The PDK used here is IHP SG13G2 with a modified .lib file: the timing, capacitance and power values were changed, while the .lef, .gds and wire RC files are unchanged. All results below are for the modified .lib, and differ from what the original PDK gives.

==> src/rtl/rupt_priority.sv <==
// Interrupt request latch and priority encoder for the AGC control section.
// Latches request pulses, requests a RUPT sequence at NISQ, and tracks interrupt-in-progress.
module rupt_priority #(
    parameter logic [11:0] RUPT_BASE   = 12'o4000,
    parameter int unsigned RUPT_STRIDE = 4
) (
    input  logic        clock,
    input  logic        rst_n,
    input  logic [9:0]  rupt_req,
    input  logic        gojam,
    input  logic        nisq,
    input  logic        inhint,
    input  logic        ovnhrp,
    input  logic        ext,
    input  logic        resume,
    output logic        ruptor_n,
    output logic        krpt,
    output logic        iip,
    output logic [3:0]  rupt_index,
    output logic [11:0] rupt_addr,
    output logic [9:0]  pending
);

    localparam int unsigned NSRC = 10;
    localparam int unsigned IW   = 4;
    localparam int unsigned AW   = 12;

    logic [IW-1:0]   sel;
    logic [NSRC-1:0] sel_mask;
    logic [IW-1:0]   vec_idx;
    logic [AW-1:0]   vec_addr;
    logic            any;
    logic            accept;

    // Lowest-numbered pending source wins.
    always_comb begin
        sel      = '0;
        sel_mask = '0;
        for (int i = int'(NSRC) - 1; i >= 0; i--) begin
            if (pending[i]) begin
                sel      = IW'(i);
                sel_mask = NSRC'(1) << i;
            end
        end
    end

    assign any      = |pending;
    assign ruptor_n = ~(any & ~iip & ~inhint & ~ovnhrp & ~ext);
    assign accept   = nisq & ~ruptor_n;
    assign vec_idx  = sel + IW'(1);
    assign vec_addr = RUPT_BASE + AW'(RUPT_STRIDE * vec_idx);

    // A request arriving on its own acceptance edge re-sets the latch so it is not lost.
    always_ff @(posedge clock) begin
        if (!rst_n || gojam) begin
            pending    <= '0;
            iip        <= 1'b0;
            krpt       <= 1'b0;
            rupt_index <= '0;
            rupt_addr  <= RUPT_BASE;
        end else begin
            krpt    <= accept;
            pending <= (pending & ~(accept ? sel_mask : NSRC'(0))) | rupt_req;
            if (accept) begin
                iip        <= 1'b1;
                rupt_index <= vec_idx;
                rupt_addr  <= vec_addr;
            end else if (resume && iip) begin
                iip        <= 1'b0;
                rupt_index <= '0;
                rupt_addr  <= RUPT_BASE;
            end
        end
    end

endmodule

==> config.mk <==
export PLATFORM = ihp-sg13g2
export DESIGN_NAME = rupt_priority
export DESIGN_NICKNAME = d
export VERILOG_FILES = /design/src/rtl/rupt_priority.sv
export SDC_FILE = /design/constraint.sdc
export NUM_CORES = 1
export LEC_CHECK = 0
export BUFFER_PORTS_ARGS = -buffer_cell sg13g2_buf_4
export CORE_AREA = 18 18 87 90
export CTS_CLUSTER_DIAMETER = 80
export CTS_CLUSTER_SIZE = 6
export DETAILED_ROUTE_END_ITERATION = 7
export DIE_AREA = 0 0 105 108
export LIB_FILES = /design/modified/sg13g2_stdcell_typ_1p20V_25C.lib
export MAX_ROUTING_LAYER = Metal4
export PLACE_DENSITY_LB_ADDON = 0.3
export SLEW_MARGIN = 20
export SYNTH_ARGS = -nofsm -noshare
export SYNTH_HDL_FRONTEND = slang
export SYNTH_SLANG_ARGS = --single-unit
==> constraint.sdc <==
create_clock -name clock -period 1.85 [get_ports clock]
set_clock_uncertainty 0.15 [all_clocks]
set_input_delay 0.555 -clock clock [delete_from_list [all_inputs] [get_ports clock]]
set_output_delay 0.555 -clock clock [all_outputs]
set_load 0.05 [all_outputs]
==> ihp-sg13g2_excerpts/config.mk <==
# Excerpt of ihp-sg13g2/config.mk
# A value set with ?= is a default, which the design's own settings replace.
export DONT_USE_CELLS += \
sg13g2_lgcp_1 \
sg13g2_sighold \
sg13g2_slgcp_1 \
sg13g2_dfrbp_2
export CORE_MARGIN ?= 17.5
export PLACE_DENSITY ?= 0.65
export MIN_ROUTING_LAYER    ?= Metal2
export MAX_ROUTING_LAYER    ?= Metal5
==> ihp-sg13g2_excerpts/tech.lef <==
# Excerpt of ihp-sg13g2/lef/sg13g2_tech.lef
LAYER Metal2
  TYPE ROUTING ;
  DIRECTION VERTICAL ;
  PITCH 0.48 ;
  WIDTH 0.20 ;
END Metal2
LAYER Metal3
  TYPE ROUTING ;
  DIRECTION HORIZONTAL ;
  PITCH 0.42 ;
  WIDTH 0.20 ;
END Metal3
LAYER Metal4
  TYPE ROUTING ;
  DIRECTION VERTICAL ;
  PITCH 0.48 ;
  WIDTH 0.20 ;
END Metal4
LAYER Metal5
  TYPE ROUTING ;
  DIRECTION HORIZONTAL ;
  PITCH 0.42 ;
  WIDTH 0.20 ;
END Metal5
# Excerpt of ihp-sg13g2/lef/sg13g2_stdcell.lef
SITE CoreSite
  CLASS CORE ;
  SIZE 0.48 BY 3.78 ;
END CoreSite
==> ihp-sg13g2_excerpts/setRC.tcl <==
# Excerpt of ihp-sg13g2/setRC.tcl
# kohm/um and pF/um, for estimates until the routed wires are extracted.
set_layer_rc -layer Metal2 -resistance 2.53519E-03 -capacitance 1.69121E-04
set_layer_rc -layer Metal3 -resistance 1.54329E-03 -capacitance 1.82832E-04
set_layer_rc -layer Metal4 -resistance 6.31424E-04 -capacitance 1.66454E-04
set_layer_rc -layer Metal5 -resistance 6.84051E-04 -capacitance 8.57431E-05
set_wire_rc -signal -resistance 2.07259E-03 -capacitance 1.73072E-04
set_wire_rc -clock -resistance 2.48603E-03 -capacitance 1.44812E-04
==> ihp-sg13g2_excerpts/modified/cells.lib <==
/* modified .lib: these are not the original PDK's values */
/* Excerpt of the modified library that the flow read. It holds, for a selection of cell families,
   the type with the most total area after synthesis of run 1. Some cells of the worst setup path
   after synthesis of run 1 are included. Some of that path's arcs have their delay table, with only
   the index points near the path's slews and loads. Where several tables fit an arc's edges, the
   slowest sets its delay; tables that set no delay on this path are left out. The other tables are
   samples, cut to their first index points. Everything else is left out. */
/* /design/modified/sg13g2_stdcell_typ_1p20V_25C.lib (modified) */
library (sg13g2_stdcell_typ_1p20V_25C) {
  delay_model : table_lookup;
  capacitive_load_unit (1,pf);
  leakage_power_unit : "1pW";
  time_unit : "1ns";
  voltage_unit : "1V";
  nom_voltage : 1.2;
  power_lut_template (POWER_7x7ds1) {
    variable_1 : input_transition_time;
    variable_2 : total_output_net_capacitance;
  }
  lu_table_template (TIMING_DELAY_7x7ds1) {
    variable_1 : input_net_transition;
    variable_2 : total_output_net_capacitance;
  }
  power_lut_template (passive_POWER_7x1ds1) {
    variable_1 : input_transition_time;
  }
  cell (sg13g2_a21o_1) {
    area : 12.7008;
    pin (X) {
      direction : "output";
      function : "((A1*A2)+B1)";
      max_capacitance : 0.3;
      timing () {
        related_pin : "A1";
        timing_sense : positive_unate;
        timing_type : combinational;
        when : "!B1";
        cell_rise (TIMING_DELAY_7x7ds1) {
          index_1 ("0.0966, 0.174");
          index_2 ("0.001, 0.0234");
          values ( \
            "0.218122, 0.350548", \
            "0.265665, 0.400191" \
          );
        }
      }
      timing () {
        related_pin : "B1";
        timing_sense : positive_unate;
        timing_type : combinational;
        when : "(A1 * !A2)";
        cell_rise (TIMING_DELAY_7x7ds1) {
          index_1 ("0.0186, 0.0966, 0.174");
          index_2 ("0.001, 0.0234");
          values ( \
            "0.0989116, 0.22287", \
            "0.162594, 0.28947", \
            "0.202334, 0.333574" \
          );
        }
      }
    }
    pin (A1) {
      direction : "input";
      capacitance : 0.00220124;
    }
    pin (A2) {
      direction : "input";
      capacitance : 0.00227395;
    }
    pin (B1) {
      direction : "input";
      capacitance : 0.00213162;
    }
  }
  cell (sg13g2_a21oi_1) {
    area : 9.072;
    cell_leakage_power : 153.399;
    pin (Y) {
      direction : "output";
      function : "!((A1*A2)+B1)";
      max_capacitance : 0.3;
      internal_power () {
        related_pin : "B1";
        rise_power (POWER_7x7ds1) {
          index_1 ("0.0186, 0.0966, 0.174");
          index_2 ("0.001, 0.0234, 0.039");
          values ( \
            "0.00271188, 0.00325296, 0.00320304", \
            "0.00264, 0.00295201, 0.00301009", \
            "0.00282622, 0.00285944, 0.0029314" \
          );
        }
      }
    }
    pin (A1) {
      direction : "input";
      capacitance : 0.00244128;
    }
    pin (A2) {
      direction : "input";
      capacitance : 0.00247009;
    }
    pin (B1) {
      direction : "input";
      capacitance : 0.00233141;
    }
  }
  cell (sg13g2_and2_1) {
    area : 9.072;
    cell_leakage_power : 162.38;
    pin (X) {
      direction : "output";
      function : "(A*B)";
      max_capacitance : 0.3;
      timing () {
        related_pin : "A";
        timing_sense : positive_unate;
        timing_type : combinational;
        cell_rise (TIMING_DELAY_7x7ds1) {
          index_1 ("0.0186, 0.0966");
          index_2 ("0.001, 0.0234, 0.039");
          values ( \
            "0.0841978, 0.171554, 0.227057", \
            "0.125079, 0.213671, 0.269077" \
          );
        }
      }
    }
    pin (A) {
      direction : "input";
      capacitance : 0.00216118;
    }
    pin (B) {
      direction : "input";
      capacitance : 0.0021557;
    }
  }
  cell (sg13g2_buf_1) {
    area : 7.2576;
    cell_leakage_power : 100.388;
    pin (X) {
      direction : "output";
      function : "A";
      max_capacitance : 0.3;
      internal_power () {
        related_pin : "A";
        rise_power (POWER_7x7ds1) {
          index_1 ("0.0186, 0.0966, 0.174");
          index_2 ("0.001, 0.0234");
          values ( \
            "0.00474297, 0.00508327", \
            "0.00451773, 0.00479666", \
            "0.00454926, 0.00475388" \
          );
        }
      }
    }
    pin (A) {
      direction : "input";
      capacitance : 0.00262553;
    }
  }
  cell (sg13g2_buf_4) {
    area : 14.5152;
    pin (X) {
      direction : "output";
      function : "A";
      max_capacitance : 1.2;
      timing () {
        related_pin : "A";
        timing_sense : positive_unate;
        timing_type : combinational;
        cell_rise (TIMING_DELAY_7x7ds1) {
          index_1 ("0.0186, 0.0966");
          index_2 ("0.001, 0.0936");
          values ( \
            "0.0814921, 0.168443", \
            "0.129446, 0.217757" \
          );
        }
      }
    }
    pin (A) {
      direction : "input";
      capacitance : 0.00429449;
    }
  }
  cell (sg13g2_dfrbpq_1) {
    area : 48.9888;
    cell_leakage_power : 704.512;
    pin (Q) {
      direction : "output";
      function : "IQ";
      max_capacitance : 0.3;
      timing () {
        related_pin : "CLK";
        timing_sense : non_unate;
        timing_type : rising_edge;
        cell_fall (TIMING_DELAY_7x7ds1) {
          index_1 ("0.0186, 0.0966, 0.174");
          index_2 ("0.0648, 0.108, 0.18");
          values ( \
            "0.550572, 0.725509, 1.01648", \
            "0.619823, 0.794484, 1.0863", \
            "0.665935, 0.84059, 1.13149" \
          );
        }
      }
    }
    pin (CLK) {
      direction : "input";
      capacitance : 0.00249271;
      internal_power () {
        rise_power (passive_POWER_7x1ds1) {
          index_1 ("0.0186, 0.0966, 0.174");
          values ( \
            "0.0111573, 0.0107671, 0.0107938" \
          );
        }
      }
    }
    pin (D) {
      direction : "input";
      capacitance : 0.00127766;
    }
    pin (RESET_B) {
      direction : "input";
      capacitance : 0.00457799;
    }
    ff (IQ,IQN) {
      clear : "RESET_B'";
      clocked_on : "CLK";
      next_state : "D";
    }
  }
  cell (sg13g2_inv_1) {
    area : 5.4432;
    cell_leakage_power : 105.845;
    pin (Y) {
      direction : "output";
      function : "!(A)";
      max_capacitance : 0.3;
      timing () {
        related_pin : "A";
        timing_sense : negative_unate;
        timing_type : combinational;
        cell_rise (TIMING_DELAY_7x7ds1) {
          index_1 ("0.0186, 0.0966, 0.174");
          index_2 ("0.001, 0.0234, 0.039");
          values ( \
            "0.0222099, 0.0916887, 0.138388", \
            "0.0430201, 0.137569, 0.186129", \
            "0.053416, 0.173912, 0.228136" \
          );
        }
      }
    }
    pin (A) {
      direction : "input";
      capacitance : 0.00226529;
    }
  }
  cell (sg13g2_nand3_1) {
    area : 9.072;
    cell_leakage_power : 108.981;
    pin (Y) {
      direction : "output";
      function : "!(A*B*C)";
      max_capacitance : 0.3;
      timing () {
        related_pin : "A";
        timing_sense : negative_unate;
        timing_type : combinational;
        cell_rise (TIMING_DELAY_7x7ds1) {
          index_1 ("0.0186, 0.0966, 0.174");
          index_2 ("0.001, 0.0234");
          values ( \
            "0.0276681, 0.0965382", \
            "0.0532377, 0.142957", \
            "0.0659259, 0.179845" \
          );
        }
      }
    }
    pin (A) {
      direction : "input";
      capacitance : 0.00239021;
    }
    pin (B) {
      direction : "input";
      capacitance : 0.00249788;
    }
    pin (C) {
      direction : "input";
      capacitance : 0.00247271;
    }
  }
  cell (sg13g2_nor2_1) {
    area : 7.2576;
    cell_leakage_power : 64.6803;
    pin (Y) {
      direction : "output";
      function : "!(A+B)";
      max_capacitance : 0.3;
    }
    pin (A) {
      direction : "input";
      capacitance : 0.00304068;
    }
    pin (B) {
      direction : "input";
      capacitance : 0.00291906;
    }
  }
  cell (sg13g2_nor3_2) {
    area : 16.3296;
    pin (Y) {
      direction : "output";
      function : "!(A+B+C)";
      max_capacitance : 0.6;
      timing () {
        related_pin : "A";
        timing_sense : negative_unate;
        timing_type : combinational;
        cell_rise (TIMING_DELAY_7x7ds1) {
          index_1 ("0.174, 0.3294, 0.6408, 1.263");
          index_2 ("0.001, 0.0468, 0.078");
          values ( \
            "0.171249, 0.504828, 0.719879", \
            "0.200511, 0.565973, 0.784526", \
            "0.232635, 0.667948, 0.902834", \
            "0.262957, 0.822393, 1.08934" \
          );
        }
      }
    }
    pin (A) {
      direction : "input";
      capacitance : 0.00575969;
    }
    pin (B) {
      direction : "input";
      capacitance : 0.0057518;
    }
    pin (C) {
      direction : "input";
      capacitance : 0.00557185;
    }
  }
  cell (sg13g2_o21ai_1) {
    area : 9.072;
    cell_leakage_power : 181.095;
    pin (Y) {
      direction : "output";
      function : "!((A1+A2)*B1)";
      max_capacitance : 0.3;
      timing () {
        related_pin : "A1";
        timing_sense : negative_unate;
        timing_type : combinational;
        cell_rise (TIMING_DELAY_7x7ds1) {
          index_1 ("0.0186, 0.0966");
          index_2 ("0.001, 0.0234, 0.039");
          values ( \
            "0.0888992, 0.297424, 0.440209", \
            "0.126813, 0.340523, 0.483684" \
          );
        }
      }
    }
    pin (A1) {
      direction : "input";
      capacitance : 0.00306811;
    }
    pin (A2) {
      direction : "input";
      capacitance : 0.00303995;
    }
    pin (B1) {
      direction : "input";
      capacitance : 0.00292076;
    }
  }
  cell (sg13g2_or3_2) {
    area : 14.5152;
    cell_leakage_power : 289.654;
    pin (X) {
      direction : "output";
      function : "(A+B+C)";
      max_capacitance : 0.6;
      timing () {
        related_pin : "A";
        timing_sense : positive_unate;
        timing_type : combinational;
        cell_rise (TIMING_DELAY_7x7ds1) {
          index_1 ("0.0186, 0.0966, 0.174");
          index_2 ("0.001, 0.0468");
          values ( \
            "0.0767028, 0.15257", \
            "0.121792, 0.198387", \
            "0.154097, 0.232781" \
          );
        }
      }
    }
    pin (A) {
      direction : "input";
      capacitance : 0.00224955;
    }
    pin (B) {
      direction : "input";
      capacitance : 0.00219374;
    }
    pin (C) {
      direction : "input";
      capacitance : 0.00208514;
    }
  }
  cell (sg13g2_tiehi) {
    area : 7.2576;
    cell_leakage_power : 85.3572;
    pin (L_HI) {
      direction : "output";
      function : "1";
    }
  }
}
(results with the modified .lib)
## The excerpt's cells in the synthesized netlist of run 1

Instances and area:

| library cell | number | area of all instances (um^2) |
|---|---|---|
| dfrbpq_1 | 16 | 783.8 |
| a21oi_1 | 13 | 117.9 |
| buf_1 | 13 | 94.3 |
| nor2_1 | 10 | 72.6 |
| or3_2 | 3 | 43.5 |
| nand3_1 | 4 | 36.3 |
| o21ai_1 | 4 | 36.3 |
| inv_1 | 6 | 32.7 |
| a21o_1 | 2 | 25.4 |
| and2_1 | 2 | 18.1 |
| nor3_2 | 1 | 16.3 |
| buf_4 | 1 | 14.5 |
| tiehi | 1 | 7.3 |
| types not in the excerpt (13) | 25 | 292.1 |
| total | 101 | 1591.2 |

## Slew, load and delay along the worst setup path after synthesis of run 1

OpenSTA, ideal clock, no wires.

| launch | value |
|---|---|
| path type | register to register |
| clock arrival at the launching flip-flop | 0.0000 ns |

Arcs:

| library cell | timing arc | edges | input transition (ns) | load capacitance (pF) | cell delay (ns) |
|---|---|---|---|---|---|
| dfrbpq_1 | CLK -> Q | rise -> fall | 0.0000 | 0.0696 | 0.5535 |
| nor3_2 | A -> Y | fall -> rise | 0.3960 | 0.0045 | 0.2367 |
| nor2b_1 | B_N -> Y | rise -> rise | 0.1752 | 0.0094 | 0.2751 |
| a21o_1 | A1 -> X | rise -> rise | 0.1581 | 0.0045 | 0.2767 |
| buf_4 | A -> X | rise -> rise | 0.0721 | 0.0176 | 0.1301 |
| a21o_1 | B1 -> X | rise -> rise | 0.0424 | 0.0050 | 0.1407 |
| a21oi_2 | A2 -> Y | rise -> fall | 0.0730 | 0.0013 | 0.1139 |

| end of the path | value |
|---|---|
| arrival | 1.7266 ns |
| required time | 1.4417 ns |
| slack | -0.2849 ns |

(results with the modified .lib)
==> results of run 1 <==
[cell families after synthesis]
logic type             Yosys count  share of synthesized area (%)
AOI/OAI and AO/OA               23                           14.9
buffers and inverters           20                           8.89
DFF                             16                           49.3
other                            2                          0.912
and+or+nand+nor                 40                           26.0
[per-layer routing]
| metal | share of wire [%] | global-route usage (%) | vias to the layer above |
|---|---|---|---|
| Metal1 | - | - | 485 |
| Metal2 | 56 | 12.9 | 340 |
| Metal3 | 43 | 7.97 | 12 |
| Metal4 | 0.83 | 0 | 0 |
| Metal5 | 0 | - | - |
[critical path, stage by stage, from the launching register on]
cell      delay (ns)
dfrbpq_2        0.37
nor3_2          0.17
nor2b_2         0.23
buf_2           0.11
nand2_2         0.05
nand2_2         0.04
buf_8           0.10
[how the worst min path moves through the flow]
stage	from	endpoint	slack [ns]	cells past startpoint
after global routing	rupt_req[1]	pending[1]	0.38	3
after floorplan	iip	iip	0.54	2
final	rupt_req[1]	pending[1]	0.41	3
after global placement	rupt_addr[3]	rupt_addr[3]	0.43	2
after detailed placement	rupt_addr[3]	rupt_addr[3]	0.44	2
after CTS	rupt_req[1]	pending[1]	0.41	3
[what timing repair did]
action                     in CTS  in global routing
pin swaps                       3                  4
gates resized for setup         5                  5
setup buffers                   3                  3
setup endpoints to repair       2                 15
[cells in the mapped netlist, drive strengths merged]
cell / count / area share [%]
or3: 5 / 4.3
nand2: 5 / 2.5
and2: 2 / 1.1
or4: 2 / 1.9
inv: 6 / 2.1
a21o: 2 / 1.6
nand2b: 3 / 1.7
dfrbpq: 16 / 49
o21ai: 4 / 2.3
nor3: 3 / 2.2
nor2: 10 / 4.6
a21oi: 15 / 9.2
nor4: 5 / 4.8
nor2b: 1 / 0.57
nand3: 4 / 2.3
tielo: 1 / 0.46
buf: 14 / 6.8
tiehi: 1 / 0.46
a221oi: 2 / 1.8
[state kept, by name, indices dropped and copies added, names as in the netlist]
register / cells
iip: 1
krpt: 1
rupt_addr: 4
pending: 10
[metrics by stage]
step / setup TNS (ns) / hold slack, ns / util [%]
2_1_floorplan: -0.313 / 0.541 / -
3_3_place_gp: -1.53 / 0.425 / 50.7
3_5_place_dp: -1.76 / 0.441 / 50.7
4_1_cts: -0.179 / 0.406 / 53.0
5_1_grt: -0.854 / 0.375 / 53.6
6_report: -0.208 / 0.414 / 53.6
[final cells by class]
type	instances	area, µm²	share of cell area, %
clock buffer	5	45.4	1.81
clock inverter	3	16.3	0.652
inverter	6	32.7	1.30
multi-input combinational	63	684	27.3
sequential	16	804	32.1
tie	24	174	6.96
timing repair buffer	63	748	29.9
[power by group through the flow]
stage	Clock, µW	Combinational [µW]	Sequential [µW]
2_1_floorplan	0	53.7	520
3_3_place_gp	0	118	498
3_5_place_dp	0	119	498
4_1_cts	136	124	490
5_1_grt	153	138	489
6_report	129	127	490
==> impl_metrics.json, run 1 <==
{
  "fmax_mhz": 498,
  "nWellTaps": 0,
  "violations": "negative setup slack",
  "drtIter0Drc": 35,
  "ys_warn_count": 1,
  "place_area_um2": 2370,
  "pwr-share-comb_pct": 17.0,
  "start_util_pct": 34.1,
  "seqPwrFrac_pct": 65.7,
  "drv_slew": 0,
  "worstMarginPinSlew_ns": 0.255,
  "end_kind": "output port",
  "sw_frac_of_total_pct": 21.8,
  "finalSetupViolCount": 3,
  "area_delta_synth_final_pct": 57.4,
  "die_w_um": 105,
  "p_leak_uw": 0.211,
  "tritoncts": "done",
  "critPathLaunch": "pending[9]",
  "mappedNetlistArea_um2": 1590,
  "wl_metal4_um": 32,
  "reg2regPathDepth": 6,
  "power_frac_clock_pct": 17.3,
  "clk_latency_ns": 0.23,
  "cts.clk_slew.worst_paths_ns": 0.06,
  "relSlewSlack_pct": 89.8,
  "ir_worst_vdd_uv": 4190,
  "diodes": 0,
  "dr_total_vias": 837,
  "power.total_uw": 745,
  "r2r_end": "rupt_addr[4]",
  "routedWlPerCell_um": 21.3,
  "period_share_pct": 108,
  "post-route-drc-count": 0,
  "hold_buffers": 0,
  "cts_root_buffer": "buf_2",
  "arrival_ns": 1.30,
  "drt-vias-per-instance": 4.65,
  "worstSetupPathType": "register to output port",
  "setup_ws_ns": -0.157,
  "antenna_left": 0,
  "power.internal_uw": 583,
  "mostFrequentLayoutCells": "buf_4 (37), buf_1 (22), tiehi (17)",
  "syn_avg_cell_area_um2": 15.8,
  "crit_required_ns": 1.14,
  "core-area_um2": 4670,
  "synthCells": 101,
  "grt_first_pass_wirelength_mm": 6.12,
  "wl_mm": 3.84,
  "cp-start-kind": "register",
  "drive_gt1_share_pct": 41.1,
  "cap_violations": 0,
  "yosysUniqueCellTypes": 26,
  "place_congestion": 0.628,
  "dieArea_um2": 11300,
  "wl_metal3_mm": 1.64,
  "final_common_cell": "buf_4",
  "hold_viol_final": 0,
  "hpwl_mm": 3.17,
  "fin_area_um2": 2500,
  "groute.usage.overall_pct": 7.03,
  "r2r_slack_ns": -0.03,
  "cts_buffer_depth": 2,
  "cts_buffers": 5,
  "grt_max_degree": 8,
  "nFillCells": 275,
  "drt-pass1-iter-count": 4,
  "dieHeight_um": 108,
  "drv_fanout": 0,
  "cts.sinks": 16,
  "wl_metal2_mm": 2.16,
  "pre_cts_slack_ns": -0.176,
  "rr_startpoint": "pending[9]",
  "first_global_vias": 910,
  "gr-total-overflow": 0,
  "nets": 197,
  "crit_path_end": "ruptor_n",
  "min_path_type": "input port to register",
  "final_cells": 180,
  "grt_antenna_before_repair": 0,
  "p_switching_uw": 162,
  "dp_cells": 168,
  "cts_max_level": 2,
  "io_pins": 47,
  "floorplan.rows": 18,
  "ys_ff_latch": 16,
  "cp_max_fo": 2,
  "rsz0062_at_grt": "true",
  "layout_min_cycle_time_ns": 2.01,
  "power.density_nw_per_um2": 298,
  "portBuffers": 38,
  "synth-seq-area-share_pct": 49.3,
  "status": "finished with violations"
}
No activity file was read; power rests on OpenSTA's default activity.
==> run 2, diff against run 1 <==
--- a/config.mk
+++ b/config.mk
@@ -16,2 +16,3 @@
 export PLACE_DENSITY_LB_ADDON = 0.3
+export SKIP_LAST_GASP = 1
 export SLEW_MARGIN = 20
==> constraint.sdc (replaced) <==
create_clock -name clock -period 1.85 [get_ports clock]
set_clock_uncertainty 0.15 [all_clocks]
set_input_delay 0.2775 -clock clock [delete_from_list [all_inputs] [get_ports clock]]
set_output_delay 0.2775 -clock clock [all_outputs]
set_load 0.05 [all_outputs]
(results with the modified .lib)
==> run 2 against run 1 <==
  * The run now ends clean
  * Sequential power hardly changed
  * Via count is 2.2% higher
  * Combinational power hardly changed
  * Worst setup slack better by 0.18 ns
  * Register-to-register slack better by 0.05 ns
  * Critical path depth stayed put
  * Power is 0.59% lower
  * Design area hardly changed
  * Utilization hardly changed
  * Global-route usage is 0.19 points lower
  * First-iteration DRC count is 26% higher
  * Sequential share of layout area hardly changed
  * Largest power group unchanged
  * Highest routed layer unchanged
==> impl_metrics.json, run 2 (synthesis results as in run 1) <==
{
  "layout_min_cycle_time_ns": 1.83,
  "crit_required_ns": 1.68,
  "grt_antenna_before_repair": 0,
  "drtIter0Drc": 44,
  "multi_input_area_um2": 686,
  "sw_frac_of_total_pct": 21.5,
  "r2r_slack_ns": 0.02,
  "nFillCells": 296,
  "wl_metal2_mm": 2.21,
  "floorplan.rows": 18,
  "path_buf_inv": 1,
  "place_congestion": 0.628,
  "cts_buffer_depth": 2,
  "portBuffers": 38,
  "cp_top_family": "simple AND/OR/NAND/NOR gates",
  "dieHeight_um": 108,
  "largest_register": "pending",
  "core-area_um2": 4670,
  "final_cells": 180,
  "power_frac_clock_pct": 17.2,
  "rr_startpoint": "pending[9]",
  "worstMarginPinSlew_ns": 0.238,
  "cts_root_buffer": "buf_2",
  "min_path_cells": 3,
  "drive_gt1_share_pct": 40.6,
  "path_cells": "nor3_2 > nor2b_2 > a21o_1 > buf_2 > nand3_1 > a21oi_2",
  "setup_ws_ns": 0.0211,
  "ir_worst_vdd_uv": 1540,
  "fmax_mhz": 547,
  "arrival_ns": 1.66,
  "max_stage_delay_ns": 0.38,
  "hpwl_mm": 3.19,
  "drt-pass1-iter-count": 4,
  "worstSetupPathType": "register to register",
  "start_util_pct": 34.1,
  "min_from": "rupt_req[4]",
  "dp_cells": 165,
  "drv_slew": 0,
  "dr_total_vias": 855,
  "grt_max_degree": 8,
  "utilization_pct": 53.7,
  "cp_max_fo": 5,
  "cts.clk_slew.worst_paths_ns": 0.06,
  "gr-total-overflow": 0,
  "cts_buffers": 5,
  "period_share_pct": 98.9,
  "cts.sinks": 16,
  "drt-vias-per-instance": 4.75,
  "nets": 197,
  "seqPwrFrac_pct": 66.1,
  "post-route-drc-count": 0,
  "hold_viol_final": 0,
  "tritoncts": "done",
  "relSlewSlack_pct": 90.5,
  "largest_register_ffs": 10,
  "wl_metal4_um": 69,
  "pwr-share-comb_pct": 16.7,
  "cts_max_level": 2,
  "min_path_type": "input port to register",
  "pre_cts_slack_ns": 0.0437,
  "power.internal_uw": 581,
  "finalSetupViolCount": 0,
  "groute.usage.overall_pct": 6.84,
  "p_leak_uw": 0.202,
  "power.density_nw_per_um2": 296,
  "area_delta_synth_final_pct": 57.5,
  "cp-start-kind": "register",
  "cap_violations": 0,
  "rsz0062_at_grt": "true",
  "end_kind": "register",
  "drv_fanout": 0,
  "nWellTaps": 0,
  "io_pins": 47,
  "first_global_vias": 927,
  "die_w_um": 105,
  "worst_path_max_delay_cell": "dfrbpq_2",
  "place_area_um2": 2350,
  "ff_latch_area_um2": 804,
  "antenna_left": 0,
  "mostFrequentLayoutCells": "buf_4 (37), buf_1 (22), tiehi (17)",
  "fin_area_um2": 2510,
  "clk_latency_ns": 0.23,
  "grt_first_pass_wirelength_mm": 5.91,
  "status": "complete, no violations",
  "largestRegisters": "pending: 10 flops, rupt_addr: 4 flops",
  "wl_mm": 3.91,
  "routedWlPerCell_um": 21.7,
  "diodes": 0,
  "final_common_cell": "buf_4",
  "reg2regPathDepth": 6,
  "critPathLaunch": "pending[9]",
  "p_switching_uw": 159,
  "wl_metal3_mm": 1.63,
  "dieArea_um2": 11300,
  "power.total_uw": 741,
  "crit_cells": 6
}
[run 2: changes by cell type in the layout (fill, tap and decap cells not counted)]
cell     previous run  this run
a21oi_1             9        10
a21oi_2             6         5
nand2_1             2         3
nand2_2             3         2
nor4_1              3         2
nor4_2              2         3
[run 2: repair_timing]
| action | 4_1_cts | 5_1_grt |
|---|---|---|
| gates resized for setup | 0 | 8 |
| setup buffers | 0 | 7 |
| setup endpoints to repair | 0 | 10 |
| hold buffers | 0 | 0 |
[run 2: per-layer routing]
layer | GRT usage (%) | vias up | part of all wire (%)
Metal1 | - | 481 | -
Metal3 | 7.26 | 13 | 42
Metal4 | 0 | 0 | 1.8
Metal5 | - | - | 0
Metal2 | 13.2 | 361 | 57
[run 2: path summary, 6_finish.rpt]
path,endpoint
max,rupt_addr[3]
min,pending[4]
max reg2reg,rupt_addr[3]
min reg2reg,rupt_addr[5]
[run 2: layout make-up]
| cell class | count | share of cell area, % |
|---|---|---|
| Clock buffer | 5 | 1.81 |
| Clock inverter | 3 | 0.652 |
| Inverter | 6 | 1.30 |
| Multi-Input combinational cell | 63 | 27.4 |
| Sequential cell | 16 | 32.1 |
| Tie cell | 24 | 6.95 |
| Timing Repair Buffer | 63 | 29.8 |
[run 2: power by group through the flow]
| stage | sequential [µW] | clock (µW) | combinational [µW] |
|---|---|---|---|
| after floorplan | 520 | 0 | 53.9 |
| after global placement | 497 | 0 | 117 |
| after detailed placement | 498 | 0 | 118 |
| after CTS | 490 | 132 | 119 |
| after global routing | 489 | 151 | 135 |
| final | 490 | 127 | 124 |
[run 2: worst min-delay path, delay by kind of cell]
kind	cells	cell delay, ns
buf+inv	1	0.07
compound gates	1	0.06
simple gates	1	0.05
[run 2: through the flow]
step / hold WS [ns] / setup TNS, ns
finish: 0.149 / 0
global route: 0.142 / -0.582
global placement: 0.393 / 0
CTS: 0.146 / 0
floorplan: 0.312 / -0.150
detailed placement: 0.406 / 0
